**config.mk**
```make
export PLATFORM = asap7
export DESIGN_NAME = fetch_sequencer
export DESIGN_NICKNAME = d
export VERILOG_FILES = /design/src/rtl/fetch_seq_pkg.sv /design/src/rtl/fetch_pc_reg.sv /design/src/rtl/fetch_sequencer.sv
export SDC_FILE = /design/constraint.sdc
export NUM_CORES = 1
export LEC_CHECK = 0
export ABC_AREA = 1
export ABC_CLOCK_PERIOD_IN_PS = 780
export BUFFER_PORTS_ARGS = -buffer_cell BUFx2_ASAP7_75t_R
export CAP_MARGIN = 20
export CORE_ASPECT_RATIO = 2
export CORE_MARGIN = 0.5
export CORE_UTILIZATION = 35
export CORNER = WC
export CTS_CLUSTER_SIZE = 24
export DETAILED_ROUTE_END_ITERATION = 16
export GPL_ROUTABILITY_DRIVEN = 0
export GPL_TIMING_DRIVEN = 0
export PLACE_DENSITY = 0.61
export RECOVER_POWER = 100
export SLEW_MARGIN = 40
export SYNTH_ARGS = -nofsm -noshare
export SYNTH_HDL_FRONTEND = slang
export SYNTH_SLANG_ARGS = --single-unit
```
**constraint.sdc**
```tcl
# times in ps, capacitances in fF
create_clock -name clk_i -period 780 [get_ports clk_i]
set_input_delay 156 -clock clk_i [delete_from_list [all_inputs] [get_ports clk_i]]
set_output_delay 156 -clock clk_i [all_outputs]
set_load 2 [all_outputs]
```
**src/rtl/fetch_seq_pkg.sv**
```systemverilog
// fetch_seq_pkg
//   Shared definitions for the fetch sequencer: FSM state encoding and the
//   default values of the PC reset value, sequential step and interrupt vector.
package fetch_seq_pkg;

   typedef enum logic [1:0] {
      ST_IDLE = 2'd0,
      ST_REQ  = 2'd1,
      ST_WAIT = 2'd2,
      ST_HALT = 2'd3
   } fetch_state_e;

   localparam logic [31:0] DEF_RESET_PC   = 32'h0000_0000;
   localparam logic [31:0] DEF_PC_INC     = 32'h0000_0001;
   localparam logic [31:0] DEF_IRQ_VECTOR = 32'h0000_0040;

endpackage

```
**src/rtl/fetch_pc_reg.sv**
```systemverilog
// fetch_pc_reg
//   Program counter register. A load takes precedence over an increment;
//   the increment wraps modulo 2^ADDR_W.
//
//   clk_i        clock, rising edge
//   rst_n_i      asynchronous active-low reset (pc_o <= RESET_PC)
//   load_en_i    load load_val_i into the PC
//   load_val_i   value to load
//   inc_en_i     advance the PC by PC_INC
//   pc_o         current PC
module fetch_pc_reg #(
   parameter int unsigned           ADDR_W   = 32,
   parameter logic [ADDR_W-1:0]     RESET_PC = '0,
   parameter logic [ADDR_W-1:0]     PC_INC   = 1
) (
   input  logic              clk_i,
   input  logic              rst_n_i,
   input  logic              load_en_i,
   input  logic [ADDR_W-1:0] load_val_i,
   input  logic              inc_en_i,
   output logic [ADDR_W-1:0] pc_o
);

   logic [ADDR_W-1:0] pc_q;
   logic [ADDR_W-1:0] pc_d;

   always_comb begin
      pc_d = pc_q;
      if (load_en_i) begin
         pc_d = load_val_i;
      end else if (inc_en_i) begin
         pc_d = pc_q + PC_INC;
      end
   end

   always_ff @(posedge clk_i or negedge rst_n_i) begin
      if (!rst_n_i) begin
         pc_q <= RESET_PC;
      end else begin
         pc_q <= pc_d;
      end
   end

   assign pc_o = pc_q;

endmodule

```
**src/rtl/fetch_sequencer.sv**
```systemverilog
// fetch_sequencer
//   Instruction fetch sequencer with at most one outstanding memory
//   transaction. Handles branch redirects (dropping an in-flight response),
//   halt requests and, optionally, an interrupt redirect.
//
//   Optional feature macro: FETCH_SEQ_IRQ_EN (adds irq_i, irq_ack_o, epc_o
//   and the IRQ_VECTOR parameter).
//
//   clk_i / rst_n_i           clock / async active-low reset
//   hlt_i                     halt request (level)
//   br_taken_i, br_target_i   redirect strobe and target
//   imem_req_o, imem_addr_o   memory request and address
//   imem_gnt_i                request accepted
//   imem_rvalid_i, imem_rdata_i  response strobe and data
//   instr_valid_o, instr_o, instr_pc_o  delivered instruction (one-cycle pulse)
//   pc_out_o                  current PC
//   halted_o                  sequencer is in HALT
//   irq_i, irq_ack_o, epc_o   interrupt request / acknowledge / saved PC
//
//   state | meaning
//   IDLE  | one cycle after reset release
//   REQ   | request asserted at pc_out_o, waiting for grant
//   WAIT  | granted, waiting for the response
//   HALT  | stopped, no requests, PC frozen
module fetch_sequencer
   import fetch_seq_pkg::*;
#(
   parameter int unsigned       ADDR_W     = 32,
   parameter logic [ADDR_W-1:0] RESET_PC   = ADDR_W'(DEF_RESET_PC),
   parameter logic [ADDR_W-1:0] PC_INC     = ADDR_W'(DEF_PC_INC)
`ifdef FETCH_SEQ_IRQ_EN
   ,
   parameter logic [ADDR_W-1:0] IRQ_VECTOR = ADDR_W'(DEF_IRQ_VECTOR)
`endif
) (
   input  logic              clk_i,
   input  logic              rst_n_i,
   input  logic              hlt_i,
   input  logic              br_taken_i,
   input  logic [ADDR_W-1:0] br_target_i,
   output logic              imem_req_o,
   output logic [ADDR_W-1:0] imem_addr_o,
   input  logic              imem_gnt_i,
   input  logic              imem_rvalid_i,
   input  logic [31:0]       imem_rdata_i,
   output logic              instr_valid_o,
   output logic [31:0]       instr_o,
   output logic [ADDR_W-1:0] instr_pc_o,
   output logic [ADDR_W-1:0] pc_out_o,
   output logic              halted_o
`ifdef FETCH_SEQ_IRQ_EN
   ,
   input  logic              irq_i,
   output logic              irq_ack_o,
   output logic [ADDR_W-1:0] epc_o
`endif
);

   fetch_state_e      state_q, state_d;
   logic              drop_q, drop_d;
   logic              ivalid_q, ivalid_d;
   logic [31:0]       instr_q, instr_d;
   logic [ADDR_W-1:0] ipc_q, ipc_d;
   logic              pc_load, pc_inc;
   logic [ADDR_W-1:0] pc_load_val;
   logic [ADDR_W-1:0] pc;
   logic              irq_take;
   logic              gnt;

`ifdef FETCH_SEQ_IRQ_EN
   logic              irq_ack_q, irq_ack_d;
   logic [ADDR_W-1:0] epc_q, epc_d;
   // A branch outranks the interrupt, so only an unbranched IRQ is taken.
   assign irq_take = irq_i && !br_taken_i;
`else
   assign irq_take = 1'b0;
`endif

   fetch_pc_reg #(
      .ADDR_W   (ADDR_W),
      .RESET_PC (RESET_PC),
      .PC_INC   (PC_INC)
   ) u_pc (
      .clk_i      (clk_i),
      .rst_n_i    (rst_n_i),
      .load_en_i  (pc_load),
      .load_val_i (pc_load_val),
      .inc_en_i   (pc_inc),
      .pc_o       (pc)
   );

   // Halt and interrupt are decided before a grant can be accepted, so the
   // request is withheld in those cycles.
   assign imem_req_o = (state_q == ST_REQ) && !hlt_i && !irq_take;
   assign gnt        = imem_req_o && imem_gnt_i;

   always_comb begin
      state_d     = state_q;
      drop_d      = drop_q;
      ivalid_d    = 1'b0;
      instr_d     = instr_q;
      ipc_d       = ipc_q;
      pc_load     = 1'b0;
      pc_inc      = 1'b0;
      pc_load_val = br_target_i;
`ifdef FETCH_SEQ_IRQ_EN
      irq_ack_d   = 1'b0;
      epc_d       = epc_q;
`endif
      unique case (state_q)
         ST_IDLE: begin
            state_d = ST_REQ;
         end
         ST_REQ: begin
            if (br_taken_i) begin
               pc_load = 1'b1;
               if (gnt) begin
                  drop_d  = 1'b1;
                  state_d = ST_WAIT;
               end
            end else if (irq_take) begin
`ifdef FETCH_SEQ_IRQ_EN
               pc_load     = 1'b1;
               pc_load_val = IRQ_VECTOR;
               epc_d       = pc;
               irq_ack_d   = 1'b1;
`endif
            end else if (hlt_i) begin
               state_d = ST_HALT;
            end else if (gnt) begin
               state_d = ST_WAIT;
            end
         end
         ST_WAIT: begin
            if (br_taken_i) begin
               pc_load = 1'b1;
               if (imem_rvalid_i) begin
                  drop_d  = 1'b0;
                  state_d = ST_REQ;
               end else begin
                  drop_d = 1'b1;
               end
            end else if (imem_rvalid_i) begin
               if (!drop_q) begin
                  ivalid_d = 1'b1;
                  instr_d  = imem_rdata_i;
                  ipc_d    = pc;
                  pc_inc   = 1'b1;
               end
               drop_d  = 1'b0;
               state_d = hlt_i ? ST_HALT : ST_REQ;
            end
         end
         ST_HALT: begin
            if (!hlt_i) begin
               state_d = ST_REQ;
            end
         end
         default: begin
            state_d = ST_IDLE;
         end
      endcase
   end

   always_ff @(posedge clk_i or negedge rst_n_i) begin
      if (!rst_n_i) begin
         state_q  <= ST_IDLE;
         drop_q   <= 1'b0;
         ivalid_q <= 1'b0;
         instr_q  <= '0;
         ipc_q    <= '0;
      end else begin
         state_q  <= state_d;
         drop_q   <= drop_d;
         ivalid_q <= ivalid_d;
         instr_q  <= instr_d;
         ipc_q    <= ipc_d;
      end
   end

`ifdef FETCH_SEQ_IRQ_EN
   always_ff @(posedge clk_i or negedge rst_n_i) begin
      if (!rst_n_i) begin
         irq_ack_q <= 1'b0;
         epc_q     <= '0;
      end else begin
         irq_ack_q <= irq_ack_d;
         epc_q     <= epc_d;
      end
   end

   assign irq_ack_o = irq_ack_q;
   assign epc_o     = epc_q;
`endif

   assign imem_addr_o   = pc;
   assign pc_out_o      = pc;
   assign instr_valid_o = ivalid_q;
   assign instr_o       = instr_q;
   assign instr_pc_o    = ipc_q;
   assign halted_o      = (state_q == ST_HALT);

endmodule

```
==> impl_metrics.py, run 1 <==
metrics = {
    "die": {
        "fp-row-count": 84,
        "start_util_pct": 35.41,
        "die_x_um": 12.41,
        "core-area_um2": 257.2,
        "dieHeight_um": 23.81,
        "io_pins": 201,
        "die_area_um2": 295.4,
    },
    "clock_network": {
        "holdBufCountCts": 0,
        "postCtsSetupRepairBufs": 0,
        "cts_buffers": 9,
        "clk_pin_slew_ps": 28,
        "htreeDepth": 3,
        "cts_tree": "done",
        "post_cts_resized": 0,
        "cts_sinks": 100,
        "cts-root-buf": "BUFx8",
        "clock_latency_ps": 82,
        "cts_buffer_depth": 2,
    },
    "placed_design": {
        "dp_hpwl_um": 1647,
        "io_buffers": 200,
        "place_inst": 1137,
    },
    "cells_and_area": {
        "nNetsFinal": 1050,
        "antenna_cells": 0,
        "syn_to_final_growth_pct": 27.45,
        "layout.cells.non_filler": 1152,
        "drive_above_1_share_pct": 34.65,
    },
    "timing": {
        "fmax_ghz": 1.952,
        "fin_crit_sh_pct": 65.68,
        "setup_violations": 0,
        "slew_viol_final": 0,
        "fin_skew_ps": 6.466,
        "grt_setup_unrepaired": "false",
        "hold_viol": 0,
        "period_needed_ps": 512.3,
        "worst_slew_pin_slew_ps": 307.9,
        "fin_setup_tns_ps": 0,
        "relSlewSlack_pct": 3.785,
    },
    "global_routing": {
        "grt_util_all_layers_pct": 8.972,
        "grt-ovfl-total": 0,
        "grt_pass1_vias": 6337,
        "grt_pass1_wl_um": 3292,
        "m2_usage_pct": 21.53,
        "use_m3_pct": 17.22,
        "grt_most_used_layer": "M2",
        "use_m4_pct": 3.534,
        "grt_max_degree": 45,
    },
    "synth": {
        "syn_area_per_cell_um2": 0.1363,
        "synthFlopType": "DFFASRHQNx1",
        "yosysSeqAreaShare_pct": 41.62,
        "yosysWarnings": 1,
        "yosysMostFrequentCell": "NOR2x1",
        "yosysTopAreaCell": "DFFASRHQNx1",
        "synth-async-reset-ratio_pct": 100.0,
        "ys_top_cells_by_count": "109 x NOR2x1, 100 x DFFASRHQNx1, 84 x INVx1",
        "ys_top_cells_by_area": "DFFASRHQNx1 42%, NOR2x1 10%, AO21x1 6.3%",
        "synth_area_um2": 91.08,
        "synth_top_area_share_pct": 41.62,
        "ys_types": 27,
        "synth_seq_cells": 100,
        "syn_inst": 668,
    },
    "routing": {
        "vias": 6693,
        "wirelength_um": 2102,
        "dr.pass1.iters": 2,
        "drc": 0,
        "wl_per_cell_um": 1.825,
        "postRouteAntennaNets": 0,
        "drtIter0Drc": 76,
        "viasPerCell": 5.810,
    },
    "run_status": {
        "run_status": "complete, no violations",
    },
    "pwr": {
        "powerDensity_mw_per_mm2": 5824,
        "irDropWorstVdd_mv": 1.266,
        "finalPower_mw": 0.6761,
        "leakage_nw": 1127,
    },
    "setup_path": {
        "startpoint": "state_q[0]$_DFFE_PN0P_",
        "r2r-end": "u_pc.pc_o[29]$_DFFE_PN0P_",
        "path_max_fanout": 5,
        "rrSetupSlack_ps": 316,
        "endpoint_kind": "primary output",
        "r2r_cells": 8,
        "required_ps": 624,
        "worst_ep_arrival_time_ps": 356,
        "start_kind": "register",
        "r2r_start": "state_q[1]$_DFFE_PN0P_",
        "critPathKind": "register to primary output",
    },
    "hold_path": {
        "whs_path_depth": 1,
        "hold_start": "instr_pc_o[16]$_DFFE_PN0P_",
        "min_to": "instr_pc_o[16]$_DFFE_PN0P_",
        "min_path_type": "register to register",
    },
    "flow_run": {
        "drv_cap": 0,
    },
}
==> placed cells by master, fill, tap and decap left out, types with 10 or more instances in the layout <==
cell / n
DFFASRHQNx1: 100
OAI21x1: 27
AO21x1: 66
NOR2x1: 111
AOI22x1: 16
BUFx2: 253
BUFx8: 11
AND3x1: 32
NAND2x1: 55
AOI21x1: 17
AND2x2: 22
INVx1: 104
XOR2x2: 10
TIEHIx1: 100
NAND3x2: 14
==> flip-flops by register name, indices dropped and copies added (netlist names) <==
signal         count
drop_q             1
instr_o           32
instr_pc_o        32
instr_valid_o      1
state_q            2
u_pc.pc_o         32
==> cell type report <==
class                           count  area [µm²]
Clock buffer                       12       1.997
Buffer                             59       4.899
Inverter                          106       4.666
Multi-Input combinational cell    402       42.35
Fill cell                        1433       141.1
Clock inverter                      3      0.2624
Tie cell                          100       4.374
Tap cell                          168       4.899
Timing Repair Buffer              202       14.73
Sequential cell                   100       37.91
==> metal layers <==
layer / part of all wire (%) / wire length [µm]
M7: 0 / 0
M6: 0 / 0
M3: 47 / 983
M2: 41 / 859
M5: 2.5 / 52
M4: 9.8 / 207
==> per-stage QoR <==
| stage | util [%] | instance area, µm² | hold slack, ps | setup slack (ps) |
|---|---|---|---|---|
| detailed placement | 45.01 | 115.8 | 84.23 | 304.6 |
| global placement | 44.67 | 114.9 | 86.36 | 289.9 |
| global route | 45.14 | 116.1 | 88.44 | 249.2 |
| CTS | 45.88 | 118.0 | 72.27 | 263.9 |
| finish | 45.14 | 116.1 | 84.66 | 267.7 |
| floorplan | - | 95.41 | 79.86 | 377.2 |
==> power by group <==
part / internal (mW) / total [mW] / switching (mW) / leakage (nW)
sequential: 0.189 / 0.235 / 0.0453 / 258
clock: 0.0399 / 0.0811 / 0.0412 / 41.5
combinational: 0.170 / 0.360 / 0.189 / 827
==> worst max path at each step <==
stage	to	slack, ps	cells past startpoint
floorplan	u_pc.pc_o[17]$_DFFE_PN0P_	377	7
finish	imem_req_o	268	4
CTS	imem_req_o	264	4
detailed placement	u_pc.pc_o[29]$_DFFE_PN0P_	305	8
global placement	instr_o[14]$_DFFE_PN0P_	290	1
global route	instr_o[14]$_DFFE_PN0P_	249	3
==> logic make-up after synthesis <==
| group | after synthesis | synth area share (%) |
|---|---|---|
| other cells | 1 | 0.04802 |
| flops | 100 | 41.62 |
| xor+xnor | 12 | 2.129 |
| buf+inv | 165 | 11.70 |
| compound gates | 127 | 14.65 |
| simple gates | 263 | 29.85 |
==> critical path, stage by stage, from the launching register on <==
cell and delay (ps):
DFFASRHQNx1 127, INVx1 52, NAND2x1 32, NOR2x1 27
BUFx2 37
Power figures use the tool's default switching activity.
==> run 2, diff against run 1 <==
Settings changed: ABC_CLOCK_PERIOD_IN_PS 780 to 530.
Clock period 780 ps to 530 ps, I/O delays scaled along.
==> impl_metrics.py, run 2 (same netlist as run 1, synthesis figures left out) <==
metrics = {
    "clock_network": {
        "holdBufCountCts": 0,
        "htreeDepth": 3,
        "cts_sinks": 100,
        "clock_latency_ps": 82,
        "cts-root-buf": "BUFx8",
        "cts_buffer_depth": 2,
        "cts_tree": "done",
        "cts_buffers": 9,
        "post_cts_resized": 0,
        "clk_pin_slew_ps": 27,
        "postCtsSetupRepairBufs": 0,
    },
    "pwr": {
        "swShare_pct": 40.61,
        "finalPower_mw": 0.9999,
        "p_clk_share_pct": 11.9,
        "powerDensity_mw_per_mm2": 8585,
        "leakage_nw": 1137,
        "p_switching_mw": 0.4060,
        "comb_power_share_pct": 53.5,
        "irDropWorstVdd_mv": 1.867,
        "p_int_mw": 0.5927,
        "seqPwrFrac_pct": 34.6,
    },
    "timing": {
        "setup_violations": 0,
        "fin_setup_tns_ps": 0,
        "worst_slew_pin_slew_ps": 308.7,
        "finalWorstSetupSlack_ps": 62.18,
        "hold_viol": 0,
        "fmax_ghz": 2.138,
        "fin_crit_sh_pct": 88.27,
        "fin_skew_ps": 6.468,
        "relSlewSlack_pct": 3.540,
        "grt_setup_unrepaired": "false",
        "period_needed_ps": 467.8,
        "slew_viol_final": 0,
    },
    "setup_path": {
        "start_kind": "register",
        "required_ps": 579,
        "slowest_delay_ps": 82,
        "crit_cells": 8,
        "critPathKind": "register to register",
        "worst_ep_arrival_time_ps": 517,
        "critPathTopFamily": "buffers and inverters",
        "cp_cell_sequence": "BUFx2 -> INVx1 -> NAND2x1 -> NOR2x1 -> NOR2x1 -> BUFx2 -> AOI22x1 -> OAI21x1",
        "worst-path-buf-inv": 3,
        "path_max_fanout": 10,
        "r2r_cells": 8,
        "slowest_stage": "BUFx2",
        "endpoint_kind": "register",
    },
    "cells_and_area": {
        "layout.cells.non_filler": 1152,
        "nNetsFinal": 1050,
        "ff_latch_area_um2": 37.91,
        "final_cell_mix": "251 x BUFx2, 111 x NOR2x1, 104 x INVx1",
        "multi_input_area_um2": 42.35,
        "antenna_cells": 0,
        "drive_above_1_share_pct": 34.65,
        "final_area_um2": 116.5,
        "num-fill-cells": 1428,
        "syn_to_final_growth_pct": 27.87,
        "final_common_cell": "BUFx2",
    },
    "placed_design": {
        "place_inst": 1137,
        "place_area_um2": 115.8,
        "io_buffers": 200,
        "dp_hpwl_um": 1647,
        "place_ws_ps": 104.6,
    },
    "routing": {
        "dr.pass1.iters": 2,
        "postRouteAntennaNets": 0,
        "drc": 0,
        "wl_per_cell_um": 1.826,
        "drtIter0Drc": 76,
        "vias": 6681,
        "wirelength_um": 2103,
        "viasPerCell": 5.799,
    },
    "die": {
        "fp-row-count": 84,
        "die_area_um2": 295.4,
        "start_util_pct": 35.41,
        "io_pins": 201,
        "die_x_um": 12.41,
        "dieHeight_um": 23.81,
        "core-area_um2": 257.2,
    },
    "hold_path": {
        "min_path_type": "input pin to asynchronous set/reset pin",
    },
    "run_status": {
        "run_status": "complete, no violations",
    },
    "global_routing": {
        "grt_pass1_wl_um": 3292,
        "grt-ovfl-total": 0,
        "grt_util_all_layers_pct": 8.972,
        "grt_max_degree": 45,
        "grt_pass1_vias": 6337,
    },
    "flow_run": {
        "drv_cap": 0,
    },
}
-- run 2: cell types whose count changed in the layout (fill, tap and decap cells not counted) --
| cell | previous run | this run |
|---|---|---|
| BUFx2 | 253 | 251 |
| BUFx12f | 1 | 3 |
-- run 2: power by group through the flow --
stage                     clock network (mW)  logic [mW]  registers (mW)
after floorplan                            0       0.393           0.344
after global placement                     0       0.541           0.353
after detailed placement                   0       0.546           0.353
after CTS                              0.122       0.548           0.349
after global routing                   0.128       0.566           0.351
final                                  0.119       0.535           0.346
-- run 2: per-layer routing --
layer	wire length [µm]	track usage, %
M5	52	1.916
M4	212	3.534
M7	0	0
M2	855	21.53
M3	983	17.22
M6	0	0
-- run 2: path summary, 6_finish.rpt --
kind	startpoint	end	slack, ps
min reg2reg	instr_pc_o[16]$_DFFE_PN0P_	instr_pc_o[16]$_DFFE_PN0P_	85
max reg2reg	state_q[1]$_DFFE_PN0P_	u_pc.pc_o[18]$_DFFE_PN0P_	62
min in group clk_i	br_target_i[9]	u_pc.pc_o[9]$_DFFE_PN0P_	49
max in group asynchronous	rst_n_i	instr_o[10]$_DFFE_PN0P_	80
min	rst_n_i	instr_pc_o[29]$_DFFE_PN0P_	46
max	state_q[1]$_DFFE_PN0P_	u_pc.pc_o[18]$_DFFE_PN0P_	62
-- run 2: final cells by class --
class | instances | area share, %
Tap cell | 168 | 4.206
Sequential cell | 100 | 32.55
Inverter | 106 | 4.006
Multi-Input combinational cell | 402 | 36.37
Clock inverter | 3 | 0.2253
Timing Repair Buffer | 202 | 12.64
Tie cell | 100 | 3.756
Clock buffer | 12 | 1.715
Buffer | 59 | 4.532
-- run 2: worst reg2reg max path, delay by kind of cell (launching register included) --
kind,cells,stage delay [ps]
AND/OR/NAND/NOR,3,144
AO/OA/AOI/OAI,2,53
flip-flops,1,81
buffers and inverters,3,159
-- run 2: per-stage QoR --
step	hold slack, ps	utilization (%)
finish	46.21	45.28
global route	44.49	45.28
CTS	22.27	45.88
detailed placement	84.23	45.01
global placement	86.36	44.67
floorplan	77.75	-
==> run 3, diff against run 2 <==
Settings changed: CORE_UTILIZATION 35 to 49, PLACE_DENSITY 0.61 to 0.79.
==> impl_metrics.py, run 3 (same netlist as run 1, synthesis figures left out) <==
metrics = {
    "pwr": {
        "leakage_nw": 1127,
        "seqPwrFrac_pct": 35.1,
        "p_clk_share_pct": 10.2,
        "comb_power_share_pct": 54.7,
        "finalPower_mw": 0.9800,
        "p_int_mw": 0.5771,
        "irDropWorstVdd_mv": 2.861,
        "powerDensity_mw_per_mm2": 8501,
        "p_switching_mw": 0.4018,
        "swShare_pct": 41.00,
    },
    "setup_path": {
        "r2r_cells": 7,
        "r2r_start": "state_q[1]$_DFFE_PN0P_",
        "start_kind": "register",
        "rrSetupSlack_ps": 65,
        "required_ps": 424,
        "r2r-end": "u_pc.pc_o[29]$_DFFE_PN0P_",
        "worst_ep_arrival_time_ps": 376,
        "path_max_fanout": 5,
        "endpoint_kind": "primary output",
        "critPathKind": "register to primary output",
    },
    "routing": {
        "drtIter0Drc": 57,
        "viasPerCell": 5.905,
        "wl_per_cell_um": 1.677,
        "drt-m2-wl_um": 656,
        "wl_m3_um": 948,
        "vias": 6655,
        "wirelength_um": 1890,
        "postRouteAntennaNets": 0,
        "dr.pass1.iters": 4,
        "dr_wl_m4_um": 204,
        "drc": 0,
    },
    "die": {
        "dieHeight_um": 20.28,
        "start_util_pct": 49.71,
        "core-area_um2": 183.2,
        "die_area_um2": 215.8,
        "fp-row-count": 71,
        "die_x_um": 10.64,
        "io_pins": 201,
    },
    "hold_path": {
        "min_path_type": "input pin to register",
        "hold_start": "br_target_i[8]",
        "min_to": "u_pc.pc_o[8]$_DFFE_PN0P_",
        "whs_path_depth": 3,
    },
    "clock_network": {
        "clock_latency_ps": 98,
        "post_cts_resized": 0,
        "holdBufCountCts": 0,
        "cts_sinks": 100,
        "cts_buffer_depth": 2,
        "cts-root-buf": "BUFx4",
        "cts_buffers": 9,
        "postCtsSetupRepairBufs": 0,
        "cts_tree": "done",
        "clk_pin_slew_ps": 43,
        "htreeDepth": 3,
    },
    "timing": {
        "setup_violations": 0,
        "period_needed_ps": 482.4,
        "worst_slew_pin_slew_ps": 266.3,
        "fin_crit_sh_pct": 91.02,
        "hold_viol": 0,
        "relSlewSlack_pct": 16.77,
        "fmax_ghz": 2.073,
        "grt_setup_unrepaired": "false",
        "fin_setup_tns_ps": 0,
        "fin_skew_ps": 7.634,
        "slew_viol_final": 0,
    },
    "run_status": {
        "run_status": "complete, no violations",
    },
    "global_routing": {
        "grt-ovfl-total": 0,
        "grt_pass1_wl_um": 3032,
        "grt_max_degree": 39,
        "grt_util_all_layers_pct": 11.06,
        "grt_pass1_vias": 6485,
    },
    "placed_design": {
        "dp_hpwl_um": 1516,
        "io_buffers": 200,
    },
    "cells_and_area": {
        "ff_latch_area_um2": 37.91,
        "multi_input_area_um2": 42.30,
        "syn_to_final_growth_pct": 26.57,
        "final_common_cell": "BUFx2",
        "num-fill-cells": 1019,
        "antenna_cells": 0,
        "nNetsFinal": 1050,
        "drive_above_1_share_pct": 34.62,
        "final_cell_mix": "254 x BUFx2, 112 x NOR2x1, 104 x INVx1",
    },
    "flow_run": {
        "drv_cap": 0,
    },
}
==> run 3: cell count changes in the layout (fill, tap and decap cells not counted), sizes merged <==
cell,previous run,this run
BUF,273,275
INV,109,108
==> run 3: per-layer routing <==
| layer | vias up | track usage, % | share of wire, % |
|---|---|---|---|
| M7 | - | 0 | 0 |
| M6 | 0 | 0 | 0 |
| M5 | 0 | 3.632 | 4.3 |
| M4 | 91 | 2.509 | 11 |
| M3 | 444 | 22.67 | 50 |
| M2 | 3567 | 25.45 | 35 |
| M1 | 2553 | - | - |
==> run 3: how the worst max path moves through the flow <==
stage,endpoint,from,cells past startpoint,slack [ps]
global placement,instr_o[14]$_DFFE_PN0P_,rst_n_i,1,106
detailed placement,u_pc.pc_o[29]$_DFFE_PN0P_,br_taken_i,8,113
floorplan,u_pc.pc_o[22]$_DFFE_PN0P_,state_q[0]$_DFFE_PN0P_,6,153
global route,imem_req_o,state_q[0]$_DFFE_PN0P_,4,26
finish,imem_req_o,state_q[0]$_DFFE_PN0P_,4,48
CTS,imem_req_o,state_q[0]$_DFFE_PN0P_,4,46
==> run 3: power groups by stage <==
stage          Clock, mW  Combinational, mW  Sequential (mW)
6_report          0.0996              0.536            0.344
5_1_grt            0.105              0.563            0.350
4_1_cts            0.101              0.544            0.348
3_5_place_dp           0              0.543            0.353
3_3_place_gp           0              0.536            0.353
2_1_floorplan          0              0.393            0.344
==> run 3: cell type report <==
class | instances | share of cell area, %
multi-input cells | 402 | 36.69
flip-flops and latches | 100 | 32.88
repair buffers | 202 | 12.77
plain buffers | 59 | 4.717
inverters | 106 | 4.047
tie cells | 100 | 3.794
well taps | 142 | 3.592
clock buffers | 14 | 1.341
clock inverters | 2 | 0.1644
==> run 3: stage by stage <==
step / worst slack [ps] / instance area, µm² / utilization, % / cells / hold WS, ps
after floorplan: 153.3 / 95.41 / - / 767 / 77.75
after global placement: 106.4 / 114.1 / 62.29 / 1109 / 83.65
after detailed placement: 112.9 / 114.9 / 62.70 / 1111 / 90.27
after CTS: 45.73 / 116.6 / 63.64 / 1127 / 8.595
after global routing: 25.79 / 115.3 / 62.92 / 1127 / 21.81
final: 47.61 / 115.3 / 62.92 / 1127 / 29.14
==> run 3: worst max-delay path, cell delays in order, from the launching register on <==
cell and delay, ps:
DFFASRHQNx1 129, INVx1 52, NAND2x1 32, NOR2x1 27, BUFx2 37
